<file path="config.mk">
export PLATFORM = asap7
export DESIGN_NAME = data_cache_controller
export DESIGN_NICKNAME = d
export VERILOG_FILES = /design/src/rtl/data_cache_controller.sv
export SDC_FILE = /design/constraint.sdc
export NUM_CORES = 1
export LEC_CHECK = 0
export ABC_AREA = 1
export BUFFER_PORTS_ARGS = -buffer_cell BUFx4_ASAP7_75t_R
export CAP_MARGIN = 20
export CORE_MARGIN = 0.75
export CORE_UTILIZATION = 28
export CORNER = WC
export DETAILED_ROUTE_END_ITERATION = 6
export GPL_TIMING_DRIVEN = 1
export MAX_ROUTING_LAYER = M5
export SLEW_MARGIN = 20
export SYNTH_ARGS = -nofsm -noshare
export SYNTH_HDL_FRONTEND = slang
export SYNTH_SLANG_ARGS = --single-unit
</file>
<file path="constraint.sdc">
# times in ps, capacitances in fF
create_clock -name clock -period 605 [get_ports clock]
set_clock_uncertainty 15 [all_clocks]
set_input_delay 30.25 -clock clock [delete_from_list [all_inputs] [get_ports clock]]
set_output_delay 30.25 -clock clock [all_outputs]
set_load 1 [all_outputs]
</file>
<file path="src/rtl/data_cache_controller.sv">
// Miss-handling and write-through sequencer between the memory-stage load/store port,
// a direct-mapped data cache and data memory; also keeps saturating hit/miss counters.
module data_cache_controller #(
    parameter int WORDS_PER_BLOCK = 16,
    parameter int OFFSET_BITS     = 4
) (
    input  logic        clock,
    input  logic        reset,
    input  logic        cpu_read,
    input  logic        cpu_write,
    input  logic [31:0] cpu_address,
    input  logic [31:0] cpu_write_data,
    output logic [31:0] cpu_read_data,
    output logic        cpu_stall,
    input  logic        cache_hit,
    input  logic [31:0] cache_data,
    output logic [31:0] cache_address,
    output logic [31:0] cache_write_data,
    output logic        cache_write_enable,
    output logic        cache_fill,
    output logic        mem_read,
    output logic        mem_write,
    output logic [31:0] mem_address,
    output logic [31:0] mem_write_data,
    input  logic [31:0] mem_read_data,
    input  logic        mem_ready,
    output logic [31:0] hit_count,
    output logic [31:0] miss_count
);

    localparam logic [1:0] IDLE   = 2'd0;
    localparam logic [1:0] REFILL = 2'd1;
    localparam logic [1:0] WRITE  = 2'd2;
    localparam logic [1:0] DONE   = 2'd3;

    localparam logic [OFFSET_BITS-1:0] LAST_BEAT = OFFSET_BITS'(WORDS_PER_BLOCK - 1);

    logic [1:0]             r_state;
    logic [1:0]             w_next_state;
    logic [OFFSET_BITS-1:0] r_beat;
    logic [31:0]            r_addr;
    logic [31:0]            r_data;
    logic                   r_hit;
    logic [31:0]            r_hit_count;
    logic [31:0]            r_miss_count;
    logic                   w_count_hit;
    logic                   w_count_miss;
    logic [31:0]            w_block_addr;

    assign w_block_addr  = {r_addr[31:OFFSET_BITS+2], r_beat, 2'b00};
    assign cpu_read_data = cache_data;
    assign hit_count     = r_hit_count;
    assign miss_count    = r_miss_count;

    // Outputs are forced low while reset is held so nothing leaks out of the IDLE decode.
    always_comb begin
        w_next_state       = r_state;
        w_count_hit        = 1'b0;
        w_count_miss       = 1'b0;
        cpu_stall          = 1'b0;
        cache_address      = 32'd0;
        cache_write_data   = 32'd0;
        cache_write_enable = 1'b0;
        cache_fill         = 1'b0;
        mem_read           = 1'b0;
        mem_write          = 1'b0;
        mem_address        = 32'd0;
        mem_write_data     = 32'd0;
        if (reset) begin
            case (r_state)
                IDLE: begin
                    cache_address = cpu_address;
                    if (cpu_write) begin
                        cpu_stall    = 1'b1;
                        w_next_state = WRITE;
                        w_count_hit  = cache_hit;
                        w_count_miss = !cache_hit;
                    end else if (cpu_read) begin
                        if (cache_hit) begin
                            w_count_hit = 1'b1;
                        end else begin
                            cpu_stall    = 1'b1;
                            w_count_miss = 1'b1;
                            w_next_state = REFILL;
                        end
                    end
                end
                REFILL: begin
                    cpu_stall     = 1'b1;
                    mem_read      = 1'b1;
                    mem_address   = w_block_addr;
                    cache_address = w_block_addr;
                    if (mem_ready) begin
                        cache_fill         = 1'b1;
                        cache_write_enable = 1'b1;
                        cache_write_data   = mem_read_data;
                        if (r_beat == LAST_BEAT) begin
                            w_next_state = DONE;
                        end
                    end
                end
                WRITE: begin
                    // The cache must see the store address so a write hit updates the right word.
                    cpu_stall      = 1'b1;
                    mem_write      = 1'b1;
                    mem_address    = {r_addr[31:2], 2'b00};
                    mem_write_data = r_data;
                    cache_address  = r_addr;
                    if (mem_ready) begin
                        w_next_state = DONE;
                        if (r_hit) begin
                            cache_write_enable = 1'b1;
                            cache_write_data   = r_data;
                        end
                    end
                end
                DONE: begin
                    cache_address = r_addr;
                    w_next_state  = IDLE;
                end
                default: w_next_state = IDLE;
            endcase
        end
    end

    always_ff @(posedge clock or negedge reset) begin
        if (!reset) begin
            r_state <= IDLE;
            r_beat  <= '0;
            r_addr  <= 32'd0;
            r_data  <= 32'd0;
            r_hit   <= 1'b0;
        end else begin
            r_state <= w_next_state;
            if (r_state == IDLE && (cpu_write || (cpu_read && !cache_hit))) begin
                r_addr <= cpu_address;
                r_beat <= '0;
            end
            if (r_state == IDLE && cpu_write) begin
                r_data <= cpu_write_data;
                r_hit  <= cache_hit;
            end
            if (r_state == REFILL && mem_ready) begin
                r_beat <= r_beat + 1'b1;
            end
        end
    end

    always_ff @(posedge clock or negedge reset) begin
        if (!reset) begin
            r_hit_count  <= 32'd0;
            r_miss_count <= 32'd0;
        end else begin
            if (w_count_hit && r_hit_count != 32'hFFFF_FFFF) begin
                r_hit_count <= r_hit_count + 32'd1;
            end
            if (w_count_miss && r_miss_count != 32'hFFFF_FFFF) begin
                r_miss_count <= r_miss_count + 32'd1;
            end
        end
    end

endmodule

</file>
<file path="asap7_excerpts/config.mk">
# Excerpt of asap7/config.mk
# The design's config.mk overrides what is set with ?=.
export DONT_USE_CELLS          = *x1p*_ASAP7* *xp*_ASAP7*
export DONT_USE_CELLS          += SDF* ICG*
export IO_PLACER_H             ?= M4
export IO_PLACER_V             ?= M5
export PLACE_DENSITY ?= 0.60
export MIN_ROUTING_LAYER       ?= M2
export MIN_CLK_ROUTING_LAYER   ?= M4
export MAX_ROUTING_LAYER       ?= M7
</file>
<file path="asap7_excerpts/tech.lef">
# Excerpt of asap7/lef/asap7_tech_1x_201209.lef
LAYER M2
  TYPE ROUTING ;
  DIRECTION HORIZONTAL ;
  WIDTH 0.018 ;
  PITCH 0.045 0.036 ;
END M2
LAYER M3
  TYPE ROUTING ;
  DIRECTION VERTICAL ;
  PITCH 0.036 ;
  WIDTH 0.018 ;
END M3
LAYER M4
  TYPE ROUTING ;
  DIRECTION HORIZONTAL ;
  PITCH 0.048 ;
  WIDTH 0.024 ;
END M4
LAYER M5
  TYPE ROUTING ;
  DIRECTION VERTICAL ;
  PITCH 0.048 ;
  WIDTH 0.024 ;
END M5
LAYER M6
  TYPE ROUTING ;
  DIRECTION HORIZONTAL ;
  PITCH 0.064 ;
  WIDTH 0.032 ;
END M6
LAYER M7
  TYPE ROUTING ;
  DIRECTION VERTICAL ;
  PITCH 0.064 ;
  WIDTH 0.032 ;
  TYPE ROUTING ;
  DIRECTION VERTICAL ;
END M7
# Excerpt of asap7/lef/asap7sc7p5t_28_R_1x_220121a.lef
SITE asap7sc7p5t
  CLASS CORE ;
  SIZE 0.054 BY 0.270 ;
END asap7sc7p5t
</file>
<file path="asap7_excerpts/setRC.tcl">
# Excerpt of asap7/setRC.tcl
# kohm/um and fF/um, for estimates until the routed wires are extracted.
set_layer_rc -layer M2 -resistance 4.62311E-02 -capacitance 1.84542E-01
set_layer_rc -layer M3 -resistance 3.63251E-02 -capacitance 1.53955E-01
set_layer_rc -layer M4 -resistance 2.03083E-02 -capacitance 1.89434E-01
set_layer_rc -layer M5 -resistance 1.93005E-02 -capacitance 1.71593E-01
set_layer_rc -layer M6 -resistance 1.18619E-02 -capacitance 1.76146E-01
set_layer_rc -layer M7 -resistance 1.25311E-02 -capacitance 1.47030E-01
set_wire_rc -signal -resistance 3.23151E-02 -capacitance 1.73323E-01
set_wire_rc -clock -resistance 5.13971E-02 -capacitance 1.44549E-01
</file>
<file path="asap7_excerpts/cells.lib">
/* Parts of the Liberty data used for synthesis and timing (excerpt, values as in the source). It
   holds, for a selection of cell families, the type with the most instances after synthesis of run
   1. It also covers part of the worst setup path after synthesis of run 1. Some of that path's arcs
   have their delay table, in full. Of an arc's conditions, only those that set its delay on the
   path are kept. Further tables are examples, with their first few index points only. Units and
   nominal conditions, the same in each file, are given once. Other cells, attributes and tables are
   omitted. */
/* asap7/lib/NLDM/asap7sc7p5t_INVBUF_RVT_SS_nldm_220122.lib.gz */
library (asap7sc7p5t_INVBUF_RVT_SS_nldm_211120) {
  delay_model : table_lookup;
  capacitive_load_unit (1,ff);
  leakage_power_unit : "1pW";
  time_unit : "1ps";
  voltage_unit : "1V";
  nom_temperature : 100;
  nom_voltage : 0.63;
  operating_conditions (PVT_0P63V_100C) {
    process : 1;
    temperature : 100;
    voltage : 0.63;
  }
  lu_table_template (delay_template_7x7_x1) {
    variable_1 : input_net_transition;
    variable_2 : total_output_net_capacitance;
  }
  cell (BUFx2_ASAP7_75t_R) {
    area : 0.0729;
    leakage_power () {
      value : 1885.9;
    }
    pin (Y) {
      direction : output;
      function : "A";
    }
    pin (A) {
      direction : input;
      capacitance : 0.5065;
    }
  }
  cell (BUFx3_ASAP7_75t_R) {
    area : 0.08748;
    pin (Y) {
      direction : output;
      function : "A";
      timing () {
        related_pin : "A";
        timing_sense : positive_unate;
        timing_type : combinational;
        cell_rise (delay_template_7x7_x1) {
          index_1 ("5, 10, 20, 40, 80, 160, 320");
          index_2 ("1.44, 2.88, 5.76, 11.52, 23.04, 46.08, 92.16");
          values ( \
            "21.6123, 25.3873, 32.0785, 44.7256, 69.5331, 118.873, 217.384", \
            "23.3848, 27.1437, 33.8478, 46.5008, 71.3093, 120.657, 219.173", \
            "27.1431, 30.8771, 37.5719, 50.2205, 75.0318, 124.384, 222.905", \
            "33.8486, 37.6256, 44.2903, 56.9299, 81.7746, 131.14, 229.669", \
            "43.5504, 47.4832, 54.324, 67.0602, 91.8163, 141.166, 239.709", \
            "57.0291, 61.3566, 68.4197, 81.1013, 105.991, 155.123, 253.688", \
            "75.1665, 80.082, 87.7301, 100.672, 125.284, 174.562, 273.628" \
          );
        }
      }
    }
    pin (A) {
      direction : input;
      capacitance : 0.587707;
    }
  }
  cell (INVx1_ASAP7_75t_R) {
    area : 0.04374;
    leakage_power () {
      value : 707.158;
    }
    pin (Y) {
      direction : output;
      function : "!A";
    }
    pin (A) {
      direction : input;
      capacitance : 0.578766;
    }
  }
}
/* asap7/lib/NLDM/asap7sc7p5t_SEQ_RVT_SS_nldm_220123.lib */
library (asap7sc7p5t_SEQ_RVT_SS_nldm_220123) {
  power_lut_template (passive_power_template_7x1) {
    variable_1 : input_transition_time;
  }
  cell (DFFASRHQNx1_ASAP7_75t_R) {
    area : 0.37908;
    leakage_power () {
      value : 4004.39;
    }
    pin (QN) {
      direction : output;
      function : "IQN";
    }
    pin (CLK) {
      direction : input;
      capacitance : 0.433982;
      internal_power () {
        when : "(!D * !RESETN * !SETN * !QN)";
        rise_power (passive_power_template_7x1) {
          index_1 ("5, 10, 20");
          values ( \
            "0.212268, 0.210696, 0.208206" \
          );
        }
      }
    }
    pin (D) {
      direction : input;
      capacitance : 0.527811;
    }
    pin (RESETN) {
      direction : input;
      capacitance : 0.704025;
    }
    pin (SETN) {
      direction : input;
      capacitance : 1.02641;
    }
    ff (IQN,IQNN) {
      clear : "!SETN";
      clocked_on : "CLK";
      next_state : "!D";
      preset : "!RESETN";
    }
  }
}
/* asap7/lib/NLDM/asap7sc7p5t_SIMPLE_RVT_SS_nldm_211120.lib.gz */
library (asap7sc7p5t_SIMPLE_RVT_SS_nldm_211120) {
  lu_table_template (delay_template_7x7_x1) {
    variable_1 : input_net_transition;
    variable_2 : total_output_net_capacitance;
  }
  power_lut_template (power_template_7x7_x1) {
    variable_1 : input_transition_time;
    variable_2 : total_output_net_capacitance;
  }
  cell (NAND2x1_ASAP7_75t_R) {
    area : 0.08748;
    leakage_power () {
      value : 1019.9;
    }
    pin (Y) {
      direction : output;
      function : "(!A) + (!B)";
      internal_power () {
        related_pin : "B";
        rise_power (power_template_7x7_x1) {
          index_1 ("5, 10, 20");
          index_2 ("0.72, 1.44, 2.88");
          values ( \
            "0.154834, 0.159677, 0.1632", \
            "0.148475, 0.154539, 0.158739", \
            "0.143537, 0.146808, 0.152931" \
          );
        }
      }
    }
    pin (A) {
      direction : input;
      capacitance : 0.924899;
    }
    pin (B) {
      direction : input;
      capacitance : 0.924444;
    }
  }
  cell (NAND2x2_ASAP7_75t_R) {
    area : 0.1458;
    pin (Y) {
      direction : output;
      function : "(!A) + (!B)";
      timing () {
        related_pin : "A";
        timing_sense : negative_unate;
        timing_type : combinational;
        cell_rise (delay_template_7x7_x1) {
          index_1 ("5, 10, 20, 40, 80, 160, 320");
          index_2 ("1.44, 2.88, 5.76, 11.52, 23.04, 46.08, 92.16");
          values ( \
            "14.9788, 19.7408, 29.1277, 47.7103, 84.7072, 158.603, 306.278", \
            "16.5753, 21.4107, 30.8339, 49.3791, 86.3602, 160.253, 307.951", \
            "20.1572, 24.9434, 34.3372, 53.0471, 89.985, 163.855, 311.448", \
            "26.9107, 32.4294, 42.0363, 60.6491, 97.5008, 171.612, 319.225", \
            "36.1558, 43.7543, 56.1302, 75.4847, 112.696, 186.399, 333.479", \
            "49.1824, 59.5327, 76.3554, 102.763, 143.117, 216.346, 364.073", \
            "67.3829, 81.1114, 104.489, 140.432, 195.75, 278.498, 424.51" \
          );
        }
      }
    }
    pin (A) {
      direction : input;
      capacitance : 1.79122;
    }
    pin (B) {
      direction : input;
      capacitance : 1.91095;
    }
  }
  cell (NOR2x1_ASAP7_75t_R) {
    area : 0.08748;
    leakage_power () {
      value : 1352.53;
    }
    pin (Y) {
      direction : output;
      function : "(!A * !B)";
    }
    pin (A) {
      direction : input;
      capacitance : 0.940205;
    }
    pin (B) {
      direction : input;
      capacitance : 0.955654;
    }
  }
  cell (XOR2x2_ASAP7_75t_R) {
    area : 0.16038;
    pin (Y) {
      direction : output;
      function : "(A * !B) + (!A * B)";
      timing () {
        related_pin : "A";
        timing_sense : negative_unate;
        timing_type : combinational;
        when : "B";
        cell_rise (delay_template_7x7_x1) {
          index_1 ("5, 10, 20, 40, 80, 160, 320");
          index_2 ("1.44, 2.88, 5.76, 11.52, 23.04, 46.08, 92.16");
          values ( \
            "47.5605, 53.5612, 63.8942, 82.9844, 120.149, 194.052, 341.592", \
            "49.1874, 55.1275, 65.463, 84.6079, 121.832, 195.676, 343.227", \
            "52.5122, 58.5064, 68.843, 87.9281, 125.101, 199.002, 346.553", \
            "58.6494, 64.6361, 74.9699, 94.0631, 131.24, 205.132, 352.692", \
            "67.591, 73.5733, 83.9488, 103.033, 140.192, 214.093, 361.64", \
            "80.065, 86.0556, 96.3892, 115.474, 152.555, 226.491, 374.028", \
            "97.1441, 103.199, 113.57, 132.699, 169.881, 243.663, 391.264" \
          );
        }
      }
    }
    pin (A) {
      direction : input;
      capacitance : 0.847255;
    }
    pin (B) {
      direction : input;
      capacitance : 0.901156;
    }
  }
}
</file>
## After elaboration in Yosys (flattened, before gate mapping)

Cells that the tools add are included.

- Add/sub/neg operators: 3
- Multipliers: 0
- Div/mod/pow operators: 0
- Order comparisons: 0
- Equality and inequality tests: 11
- Shifts and indexed selects: 0
- Muxes and demuxes: 44
- Bitwise logic cells: 0
- Reduce and logical (&&, ||, !) cells: 13

Operators with widths:

| cell | count |
|---|---|
| $mux 32 | 8 |
| $pmux 32 s2 | 2 |
| $pmux 32 s3 | 1 |
| $add 32x1->32 const B | 2 |
| $ne 32x32->1 const B | 2 |
| $mux 1 | 22 |
| $mux 2 | 6 |
| $mux 4 | 2 |
| $pmux 2 s4 | 1 |
| $logic_and 1x1->1 | 6 |
| $ne 2x2->1 const B | 3 |
| $ne 3x3->1 const B | 2 |
| $reduce_and 6->1 | 1 |
| $add 4x1->4 const B | 1 |
| $eq 2x2->1 const B | 2 |
| $eq 4x4->1 const B | 1 |
| $pmux 1 s2 | 2 |
| $reduce_or 2->1 | 2 |
| $eq 2x1->1 const B | 1 |
| $logic_not 2->1 | 1 |
| $reduce_bool 2->1 | 1 |
| $logic_not 1->1 | 1 |
| $logic_or 1x1->1 | 1 |

- Bits in registers: 135
- Bits in latches: 0
- RAM bits: 0
- Memory bits (read-only): 0
- Memories: 0

## Logic depth before layout (Yosys ltp)

Gate-level depths: netlist of run 1.

- Depth in word-level cells: 6
- Mapped depth: 10

## Worst setup path after synthesis of run 1

OpenSTA, ideal clock, no wires.

- Path kind: reg2reg
- Start: reg r_miss_count[0] (netlist: miss_count[0])
- End: reg r_miss_count[12] (netlist: miss_count[12])
- Arrival: 436.7 ps
- Data required time: 555.4 ps
- Path slack: 118.8 ps
- Stages on the path, launching flop included: 9
- Clock period less this slack: 486.2 ps
- Path through: DFFASRHQNx1 NOR2x2 NAND2x2 NOR2x1 AND2x2 NAND2x1 BUFx3 NAND2x1 XOR2x2

- Word-level cells in the longest chain between the ends: 2
- Elaborated cells on any way between the ends: 3
- Classes of those cells: add/sub (1); eq/ne (1); reduce/logical (1)

RTL lines:

| item | RTL line | source |
|---|---|---|
| start, declared | 45 | `logic [31:0] r_miss_count;` |
| start signal, assigned | 158 | `r_miss_count <= r_miss_count + 32'd1;` |
| branches (longest 2 deep; another with $add 32x1->32) | - |  |

Parallel ways; which one is timed is not known.
A chain may end at the register's enable or synchronous reset.

## Final worst setup path of run 1

- Start: reg r_state[0]
- End: out mem_address[23]

- Word-level cells in the longest chain between the ends: 3
- Elaborated cells on any way between the ends: 4
- Classes of those cells: eq/ne (2); mux (2)

RTL lines:

| item | RTL line | source |
|---|---|---|
| start, declared | 38 | `logic [1:0] r_state;` |
| start signal, assigned | 134 | `r_state <= w_next_state;` |
| $eq 2x2->1 / $eq 2x1->1 (equally long branches) | 70 | `case (r_state)` |
| $pmux 32 s2 (*) | 70 |  |
| $mux 32 (*) | 69 | `if (reset) begin` |
| end, declared | 23 | `output logic [31:0] mem_address,` |

Every way passes the cells marked *; elsewhere a longest branch is shown, timed or not.

## Cells and area after synthesis of run 1, for the excerpt's cell types

Instances and area:

| cell | count | area of all instances (µm²) |
|---|---|---|
| NAND2x1 | 196 | 17.146 |
| NOR2x1 | 164 | 14.347 |
| BUFx2 | 144 | 10.498 |
| DFFASRHQNx1 | 135 | 51.176 |
| INVx1 | 133 | 5.817 |
| XOR2x2 | 33 | 5.293 |
| NAND2x2 | 13 | 1.895 |
| BUFx3 | 7 | 0.612 |
| types not in the excerpt (26) | 381 | 41.480 |
| total | 1206 | 148.264 |

## Slew, load and delay along the worst setup path after synthesis of run 1

OpenSTA, ideal clock, no wires.

- Path kind: reg2reg
- Clock arrival at the launching flip-flop: 0.0 ps

Arc by arc:

| cell | pins | transitions | input slew (ps) | fanout | load (fF) | arc delay (ps) | arrival at the output (ps) |
|---|---|---|---|---|---|---|---|
| DFFASRHQNx1 | CLK->QN | rise->rise | 0.0 | 4 | 4.14 | 104.9 | 104.9 |
| NOR2x2 | A->Y | rise->fall | 79.1 | 5 | 5.24 | 46.9 | 151.8 |
| NAND2x2 | A->Y | fall->rise | 48.3 | 5 | 4.64 | 41.0 | 192.9 |
| NOR2x1 | A->Y | rise->fall | 49.9 | 6 | 4.82 | 49.0 | 241.9 |
| AND2x2 | A->Y | fall->fall | 60.5 | 2 | 1.92 | 50.2 | 292.0 |
| NAND2x1 | A->Y | fall->rise | 19.1 | 2 | 1.51 | 25.3 | 317.3 |
| BUFx3 | A->Y | rise->rise | 32.8 | 10 | 9.47 | 50.0 | 367.3 |
| NAND2x1 | B->Y | rise->fall | 50.8 | 1 | 0.85 | 19.9 | 387.3 |
| XOR2x2 | A->Y | fall->rise | 22.2 | 1 | 0.53 | 49.4 | 436.7 |

- Arrival: 436.7 ps
- Data required time: 555.4 ps
- Path slack: 118.8 ps

==> results of run 1 <==
## power by group through the flow
stage / Combinational, mW / Clock (mW) / Sequential (mW)
after floorplan: 0.362 / 0 / 0.307
after global placement: 0.488 / 0 / 0.317
after detailed placement: 0.491 / 0 / 0.317
after CTS: 0.536 / 0.298 / 0.313
after global routing: 0.572 / 0.307 / 0.317
final: 0.543 / 0.291 / 0.313
## flip-flops by register name (all words and copies together) (netlist names)
name	flops
r_state	2
r_beat	4
r_hit	1
r_addr	32
miss_count	32
r_data	32
hit_count	32
## cells in the mapped netlist (2+ instances only)
library cell / n
INVx1: 133
OA21x2: 28
BUFx6f: 3
XOR2x2: 33
INVx2: 2
AO22x1: 6
OAI21x1: 49
NAND2x1: 196
AO21x1: 48
NOR2x2: 3
AO31x2: 2
AND3x1: 81
NAND2x2: 13
DFFASRHQNx1: 135
NOR2x1: 164
XNOR2x2: 2
NAND3x2: 2
NOR3x1: 15
AND2x2: 24
OA211x2: 26
BUFx3: 7
AO32x1: 39
AOI21x1: 30
NAND3x1: 12
BUFx2: 144
## kinds of logic (layout without fill, tap and decap cells)
group	Yosys count	count (layout)	synth area share, %
and+or+nand+nor	513	513	32.5
buffers and inverters	292	666	12.1
DFF	135	135	34.5
AOI/OAI and AO/OA	229	229	17.0
other	2	137	0.0590
xor gates and xnor gates	35	35	3.79
## final timing paths
check	start	to	cells after the start
setup reg to reg	miss_count[25]	miss_count[14]	9
hold reg to reg	r_beat[3]	r_beat[3]	1
max in group asynchronous	reset	r_data[5]	6
min in group asynchronous	reset	r_addr[5]	5
hold / removal	cpu_write	r_data[30]	3
setup / recovery	r_state[0]	mem_address[23]	6
## critical path, delay by kind of cell (launching register included)
family,cells,cell delay (ps)
flip-flops,1,118
buffers and inverters,3,155
AND/OR/NAND/NOR,3,141
## cell usage in the layout (no fill, tap or decap), types with 4 or more instances in the layout
cell type    instances
AND2x2              24
AND3x1              79
AO21x1              48
AO22x1               6
AO32x1              39
AOI21x1             30
BUFx10               6
BUFx16f             16
BUFx2              185
BUFx3                9
BUFx4              295
DFFASRHQNx1        135
INVx1              132
INVx5                4
NAND2x1            196
NAND2x2             13
NAND3x1             12
NOR2x1             162
NOR2x2               5
NOR3x1              15
OA211x2             26
OA21x2              28
OAI21x1             49
TIEHIx1            135
XOR2x2              33
## repair_timing
item / CTS / global route
endpoints found under the hold margin: 146 / 1
setup buffers: 4 / 1
pin swaps: 1 / 1
cloned: 0 / 0
gates resized for setup: 3 / 7
endpoints found under the setup margin: 82 / 63
hold buffers: 166 / 1
## per-layer routing
| layer | part of all wire (%) | up-vias |
|---|---|---|
| M7 | 0 | - |
| M6 | 0 | 0 |
| M5 | 5.2 | 0 |
| M4 | 9.2 | 304 |
| M3 | 48 | 702 |
| M2 | 37 | 6690 |
| M1 | - | 4643 |
## cell type report
type	instances	share of cell area (%)
Timing Repair Buffer	498	22.8
Tap cell	170	2.47
Sequential cell	135	25.5
Clock buffer	23	3.24
Inverter	136	3.00
Multi-Input combinational cell	777	39.4
Clock inverter	9	0.566
Tie cell	137	2.98
==> impl_metrics.yaml, run 1 <==
sta:
  rsz0062_at_grt: "false"
  holdWs_ps: 12.0
  fmax_mhz: 1720
  finalCritPeriodShare_pct: 96.1
  worst_pin_slew_ps: 226
  hold_violations: 0
  setup_viol: 0
  relSlewSlack_pct: 29.2
  fin_tns_setup_ps: 0
  setup_ws_ps: 23.8
  maxSlewViolCount: 0
  fin_crit_ps: 581
finish:
  diodes: 0
  finish.utilization_pct: 38.0
  syn2layout_area_growth_pct: 35.4
  n_fill_cell: 2681
  fin_cells: 1885
  final_layout_size_suffix_gt1_share_pct: 39.2
  layout.nets: 1836
  multi_input_area_um2: 79.2
  seq_area_um2: 51.2
  stdcell_area_um2: 201
setup_path:
  required_ps: 560
  critPathLaunchType: "flop"
  worst-setup-path-type: "reg2out"
  crit_fanout: 13
  crit_slowest_cell: "DFFASRHQNx1"
  cp_data_arrival_time_ps: 536
  path_cells: "INVx1 > AND3x2 > NOR2x2 > BUFx3 > NOR2x1 > BUFx4"
  cp-end-kind: "primary output"
  slowest_delay_ps: 118
  r2r_setup_slack_ps: 56
logic_synthesis:
  synth_area_leaders: "DFFASRHQNx1 (35%), NAND2x1 (12%), NOR2x1 (9.7%)"
  synthArstFlopShare_pct: 100
  synth_ff_type: "DFFASRHQNx1"
  synth-seq-cells: 135
  synth_top_cell_area_share_pct: 34.5
  synth_area_um2: 148
  ys_warn_count: 1
  syn_area_per_cell_um2: 0.123
  syn_inst: 1206
  synth_cell_type_count: 34
  synth_top_area_cell: "DFFASRHQNx1"
  synth.yosys.seq_area_share_pct: 34.5
pwr:
  powerDensity_nw_per_um2: 5720
  swShare_pct: 36.0
  total_power_mw: 1.15
  power_frac_seq_pct: 27.3
  switchingPower_mw: 0.413
  ir_drop_uv: 2120
  clkPwrFrac_pct: 25.4
  pwr-share-comb_pct: 47.3
  internal_power_mw: 0.732
  p_leak_nw: 2510
floorplan:
  fp-row-count: 85
  die_h_um: 24.5
  die_w_um: 24.5
  core-area_um2: 528
  initial_core_util_pct: 28.1
  boundaryPins: 363
  die_area_um2: 601
grt:
  grt_util_m2_pct: 17.6
  overflow: 0
  grt_start_max_net_pins: 68
  grt-busiest-layer: "M2"
  grt_pass1_wl_um: 6210
  grt_pass1_vias: 11700
  grt_util_all_layers_pct: 10.7
  grtUsagem4_pct: 3.22
  m3_usage_pct: 16.1
run:
  cap_violations: 0
cts:
  insertion_delay_ps: 121
  clk_pin_slew_ps: 19
  cts_sinks: 135
  htreeDepth: 4
  cts-root-buf: "BUFx8"
  ctsLongestPathBuffers: 2
  cts_tree: "built"
  numCtsBuffers: 17
outcome:
  status: "completed"
drt:
  m2_length_um: 1510
  dr.first_iter.drc_count: 212
  ant_nets: 0
  vias: 12300
  firstDrtPassIters: 4
  drcViolationCount: 0
  wl_um: 4050
  dr_wl_m4_um: 372
  wl_m3_um: 1960
  via_per_inst: 6.55
  post_drt_wl_per_cell_um: 2.15
placed_design:
  dpl_cell_area_um2: 180
  place_congestion: 0.637
  hpwl_um: 3080
  dpl_worst_slack_ps: 71.2
  dp_cells: 1679
  portBuffers: 296
worst_hold_path:
  hold_class: "in2reg"
(Power assumes the default switching activity.)
==> run 2: changes to the inputs <==
- clock period: 605 -> 640 ps (I/O delays scaled with it)
==> impl_metrics.yaml, run 2 (synthesis results as in run 1) <==
sta:
  fin_crit_ps: 615
  maxSlewViolCount: 0
  setup_viol: 0
  relSlewSlack_pct: 26.2
  fmax_mhz: 1630
  worst_pin_slew_ps: 236
  rsz0062_at_grt: "false"
  setup_ws_ps: 25.4
  fin_tns_setup_ps: 0
  hold_violations: 0
  finalCritPeriodShare_pct: 96.0
finish:
  final_layout_size_suffix_gt1_share_pct: 38.4
  syn2layout_area_growth_pct: 34.3
  final_cell_mix: "BUFx4 (296), NAND2x1 (196), BUFx2 (177)"
  final_common_cell: "BUFx4"
  layout.nets: 1823
  diodes: 0
  fin_cells: 1867
  stdcell_area_um2: 199
pwr:
  total_power_mw: 1.07
  powerDensity_nw_per_um2: 5350
  p_leak_nw: 2480
  ir_drop_uv: 2010
grt:
  grt_pass1_vias: 11500
  grt_start_max_net_pins: 76
  grt_util_all_layers_pct: 10.5
  overflow: 0
  grt_pass1_wl_um: 6120
setup_path:
  crit_family: "buffers and inverters"
  cp-end-kind: "primary output"
  crit_fanout: 20
  worst_path_most_repeated_cell: "BUFx12"
  crit_slowest_cell: "DFFASRHQNx1"
  critPathLaunchType: "flop"
  worst-setup-path-type: "reg2out"
  slowest_delay_ps: 121
  cp_num_buf_inv: 4
  path_cells: "NAND2x2 > BUFx6f > BUFx12 > BUFx12 > NAND2x1 > OA211x2 > BUFx4"
  cp_data_arrival_time_ps: 568
  required_ps: 593
floorplan:
  die_w_um: 24.5
  boundaryPins: 363
  initial_core_util_pct: 28.1
  die_area_um2: 601
  die_h_um: 24.5
  core-area_um2: 528
  fp-row-count: 85
cts:
  ctsLongestPathBuffers: 2
  insertion_delay_ps: 117
  cts_tree: "built"
  htreeDepth: 4
  numCtsBuffers: 17
  clk_pin_slew_ps: 18
  cts-root-buf: "BUFx8"
  cts_sinks: 135
placed_design:
  dp_cells: 1668
  dpl_worst_slack_ps: 80.9
  hpwl_um: 3030
  dpl_cell_area_um2: 179
  portBuffers: 296
  place_congestion: 0.646
drt:
  firstDrtPassIters: 4
  post_drt_wl_per_cell_um: 2.13
  wl_um: 3970
  vias: 12200
  via_per_inst: 6.54
  ant_nets: 0
  drcViolationCount: 0
  dr.first_iter.drc_count: 202
run:
  cap_violations: 0
outcome:
  status: "completed"
worst_hold_path:
  hold_class: "in2reg"
run 2: cell count changes in the layout (fill, tap and decap cells not counted), sizes merged:
cell     before  now
BUF         521  511
INV         144  137
CKINVDC       1    0
run 2: per-stage QoR:
step	hold WS, ps	util [%]
6_report	15.6	37.7
5_1_grt	6.42	37.7
4_1_cts	0.872	37.5
3_5_place_dp	39.5	33.9
3_3_place_gp	38.7	33.9
2_1_floorplan	-11.2	-
run 2: path summary, 6_finish.rpt:
kind,cells after the start,slack (ps),startpoint,endpoint
setup / recovery,7,25,r_state[0],cache_address[10]
hold / removal,5,16,cpu_write_data[14],r_data[14]
setup reg to reg,8,93,miss_count[0],miss_count[14]
hold reg to reg,1,68,r_beat[3],r_beat[3]
max in group asynchronous,6,343,reset,miss_count[27]
min in group asynchronous,5,27,reset,r_addr[8]
run 2: what timing repair did:
action | CTS | global route
endpoints found under the hold margin | 109 | 2
hold buffers | 164 | 2
setup buffers | 0 | 4
endpoints found under the setup margin | 56 | 59
run 2: metal layers:
metal	routed length (µm)	track usage, %	vias up
M1	-	-	4612
M2	1500	17.1	6646
M3	1900	15.8	651
M4	351	3.54	303
M5	216	3.22	0
M6	0	-	0
M7	0	-	-
run 2: report_power, final:
part / internal [mW] / leakage (nW) / switching (mW)
clock network: 0.176 / 147 / 0.0865
logic: 0.263 / 2030 / 0.241
registers: 0.248 / 303 / 0.0484
total: 0.688 / 2480 / 0.376
run 2: final cells by class:
class / instances / area (µm²)
clock buffer: 26 / 6.82
clock inverter: 1 / 0.0729
fill: 2662 / 329
inverter: 136 / 6.02
multi-input combinational: 777 / 79.1
sequential: 135 / 51.2
tap: 170 / 4.96
tie: 137 / 5.99
timing repair buffer: 485 / 44.9
run 2: worst reg2reg max path, stage delays in order, from the launching register on:
cell and delay, ps:
DFFASRHQNx1 114, NOR2x2 50, NAND2x2 45, NOR2x1 55, AND2x2 55, NAND2x1 63, BUFx2 69, AOI21x1 23
AOI21x1 20
==> run 3: changes to the inputs <==
- BUFFER_PORTS_ARGS: -buffer_cell BUFx4_ASAP7_75t_R -> default
- CORE_UTILIZATION: 28 -> 41
- DONT_BUFFER_PORTS: default -> 1
==> impl_metrics.yaml, run 3 (synthesis results as in run 1) <==
setup_path:
  required_ps: 593
  crit_slowest_cell: "DFFASRHQNx1"
  cp-end-kind: "primary output"
  crit_family: "buffers and inverters"
  cp_num_buf_inv: 3
  worst-setup-path-type: "reg2out"
  path_cells: "INVx1 > AND3x1 > NOR2x1 > BUFx3 > INVx1 > AO21x1"
  worst_path_most_repeated_cell: "INVx1"
  slowest_delay_ps: 127
  crit_fanout: 27
  cp_data_arrival_time_ps: 557
  critPathLaunchType: "flop"
sta:
  rsz0062_at_grt: "false"
  fin_tns_setup_ps: 0
  fin_crit_ps: 604
  finalCritPeriodShare_pct: 94.4
  fmax_mhz: 1660
  maxSlewViolCount: 0
  setup_viol: 0
  setup_ws_ps: 35.9
  hold_violations: 0
  worst_pin_slew_ps: 203
  relSlewSlack_pct: 36.6
finish:
  diodes: 0
  final_cell_mix: "BUFx2 (305), NAND2x1 (196), NOR2x1 (164)"
  layout.nets: 1657
  syn2layout_area_growth_pct: 19.0
  final_layout_size_suffix_gt1_share_pct: 31.9
  final_common_cell: "BUFx2"
grt:
  overflow: 0
  grt_pass1_vias: 10500
  grt_pass1_wl_um: 5400
  grt_start_max_net_pins: 136
  grt_util_all_layers_pct: 13.4
floorplan:
  initial_core_util_pct: 41.3
  core-area_um2: 359
  fp-row-count: 70
  die_h_um: 20.5
  die_area_um2: 421
  boundaryPins: 363
  die_w_um: 20.5
drt:
  wl_m3_um: 1720
  post_drt_wl_per_cell_um: 2.17
  m2_length_um: 1310
  firstDrtPassIters: 4
  vias: 11400
  drcViolationCount: 0
  via_per_inst: 6.82
  ant_nets: 0
  wl_um: 3640
  highest_layer: "M5"
  dr_wl_m4_um: 401
  dr.first_iter.drc_count: 201
cts:
  cts_tree: "built"
  clk_pin_slew_ps: 25
  numCtsBuffers: 17
  cts_sinks: 135
  ctsLongestPathBuffers: 2
  cts-root-buf: "BUFx4"
  insertion_delay_ps: 129
  htreeDepth: 4
pwr:
  ir_drop_uv: 2660
  p_leak_nw: 1770
  powerDensity_nw_per_um2: 5380
  total_power_mw: 0.948
placed_design:
  dpl_worst_slack_ps: 95.8
  place_congestion: 0.612
  portBuffers: 0
  hpwl_um: 2470
worst_hold_path:
  hold_class: "in2reg"
run:
  cap_violations: 0
outcome:
  status: "completed"
## run 3: cell count changes in the layout (fill, tap and decap cells not counted), sizes merged
cell,delta
BUF,-172
INV,+9
CKINVDC,+2
## run 3: worst paths after layout
check	from	to	slack, ps	cells past startpoint
min	cache_hit	hit_count[3]	7	5
min in group asynchronous	reset	miss_count[1]	19	6
max	r_state[0]	cpu_stall	36	6
min reg2reg	miss_count[31]	miss_count[31]	77	1
max reg2reg	r_state[0]	r_addr[10]	64	7
max in group asynchronous	reset	hit_count[9]	430	8
## run 3: power breakdown
group,total (mW),leakage [nW],switching [mW],internal (mW)
clock network,0.197,98.9,0.0881,0.108
logic,0.456,1370,0.233,0.222
registers,0.296,303,0.0479,0.247
## run 3: area by class of cell
cell class              count  area [µm²]
clock buffers              20        3.95
clock inverters            12        1.50
fillers                  1924         183
inverters                 136        6.02
multi-input cells         777        79.2
flip-flops and latches    135        51.2
well taps                 140        4.08
tie cells                 137        5.99
repair buffers            319        24.5
## run 3: layer usage
layer | vias up | GRT usage [%]
M4 | 249 | 4.56
M5 | 0 | 3.47
M6 | 0 | -
M1 | 4285 | -
M3 | 689 | 20.0
M2 | 6204 | 22.5
M7 | - | -
## run 3: repair_timing
item | CTS | global route
hold buffers | 275 | 26
setup buffers | 0 | 1
endpoints found under the hold margin | 224 | 35
endpoints found under the setup margin | 22 | 21
## run 3: tightest hold or removal path, stage by stage
cell and delay [ps]:
BUFx2 20, BUFx2 31, NAND3x2 23, AOI21x1 42, AOI21x1 22
## run 3: through the flow
stage | hold slack [ps] | cell area, µm² | util, % | instances
global route | 4.68 | 176 | 49.1 | 1676
finish | 7.31 | 176 | 49.1 | 1676
floorplan | -11.2 | 154 | - | 1341
CTS | -16.4 | 173 | 48.3 | 1646
detailed placement | -6.84 | 148 | 41.1 | 1339
global placement | -6.61 | 148 | 41.1 | 1339
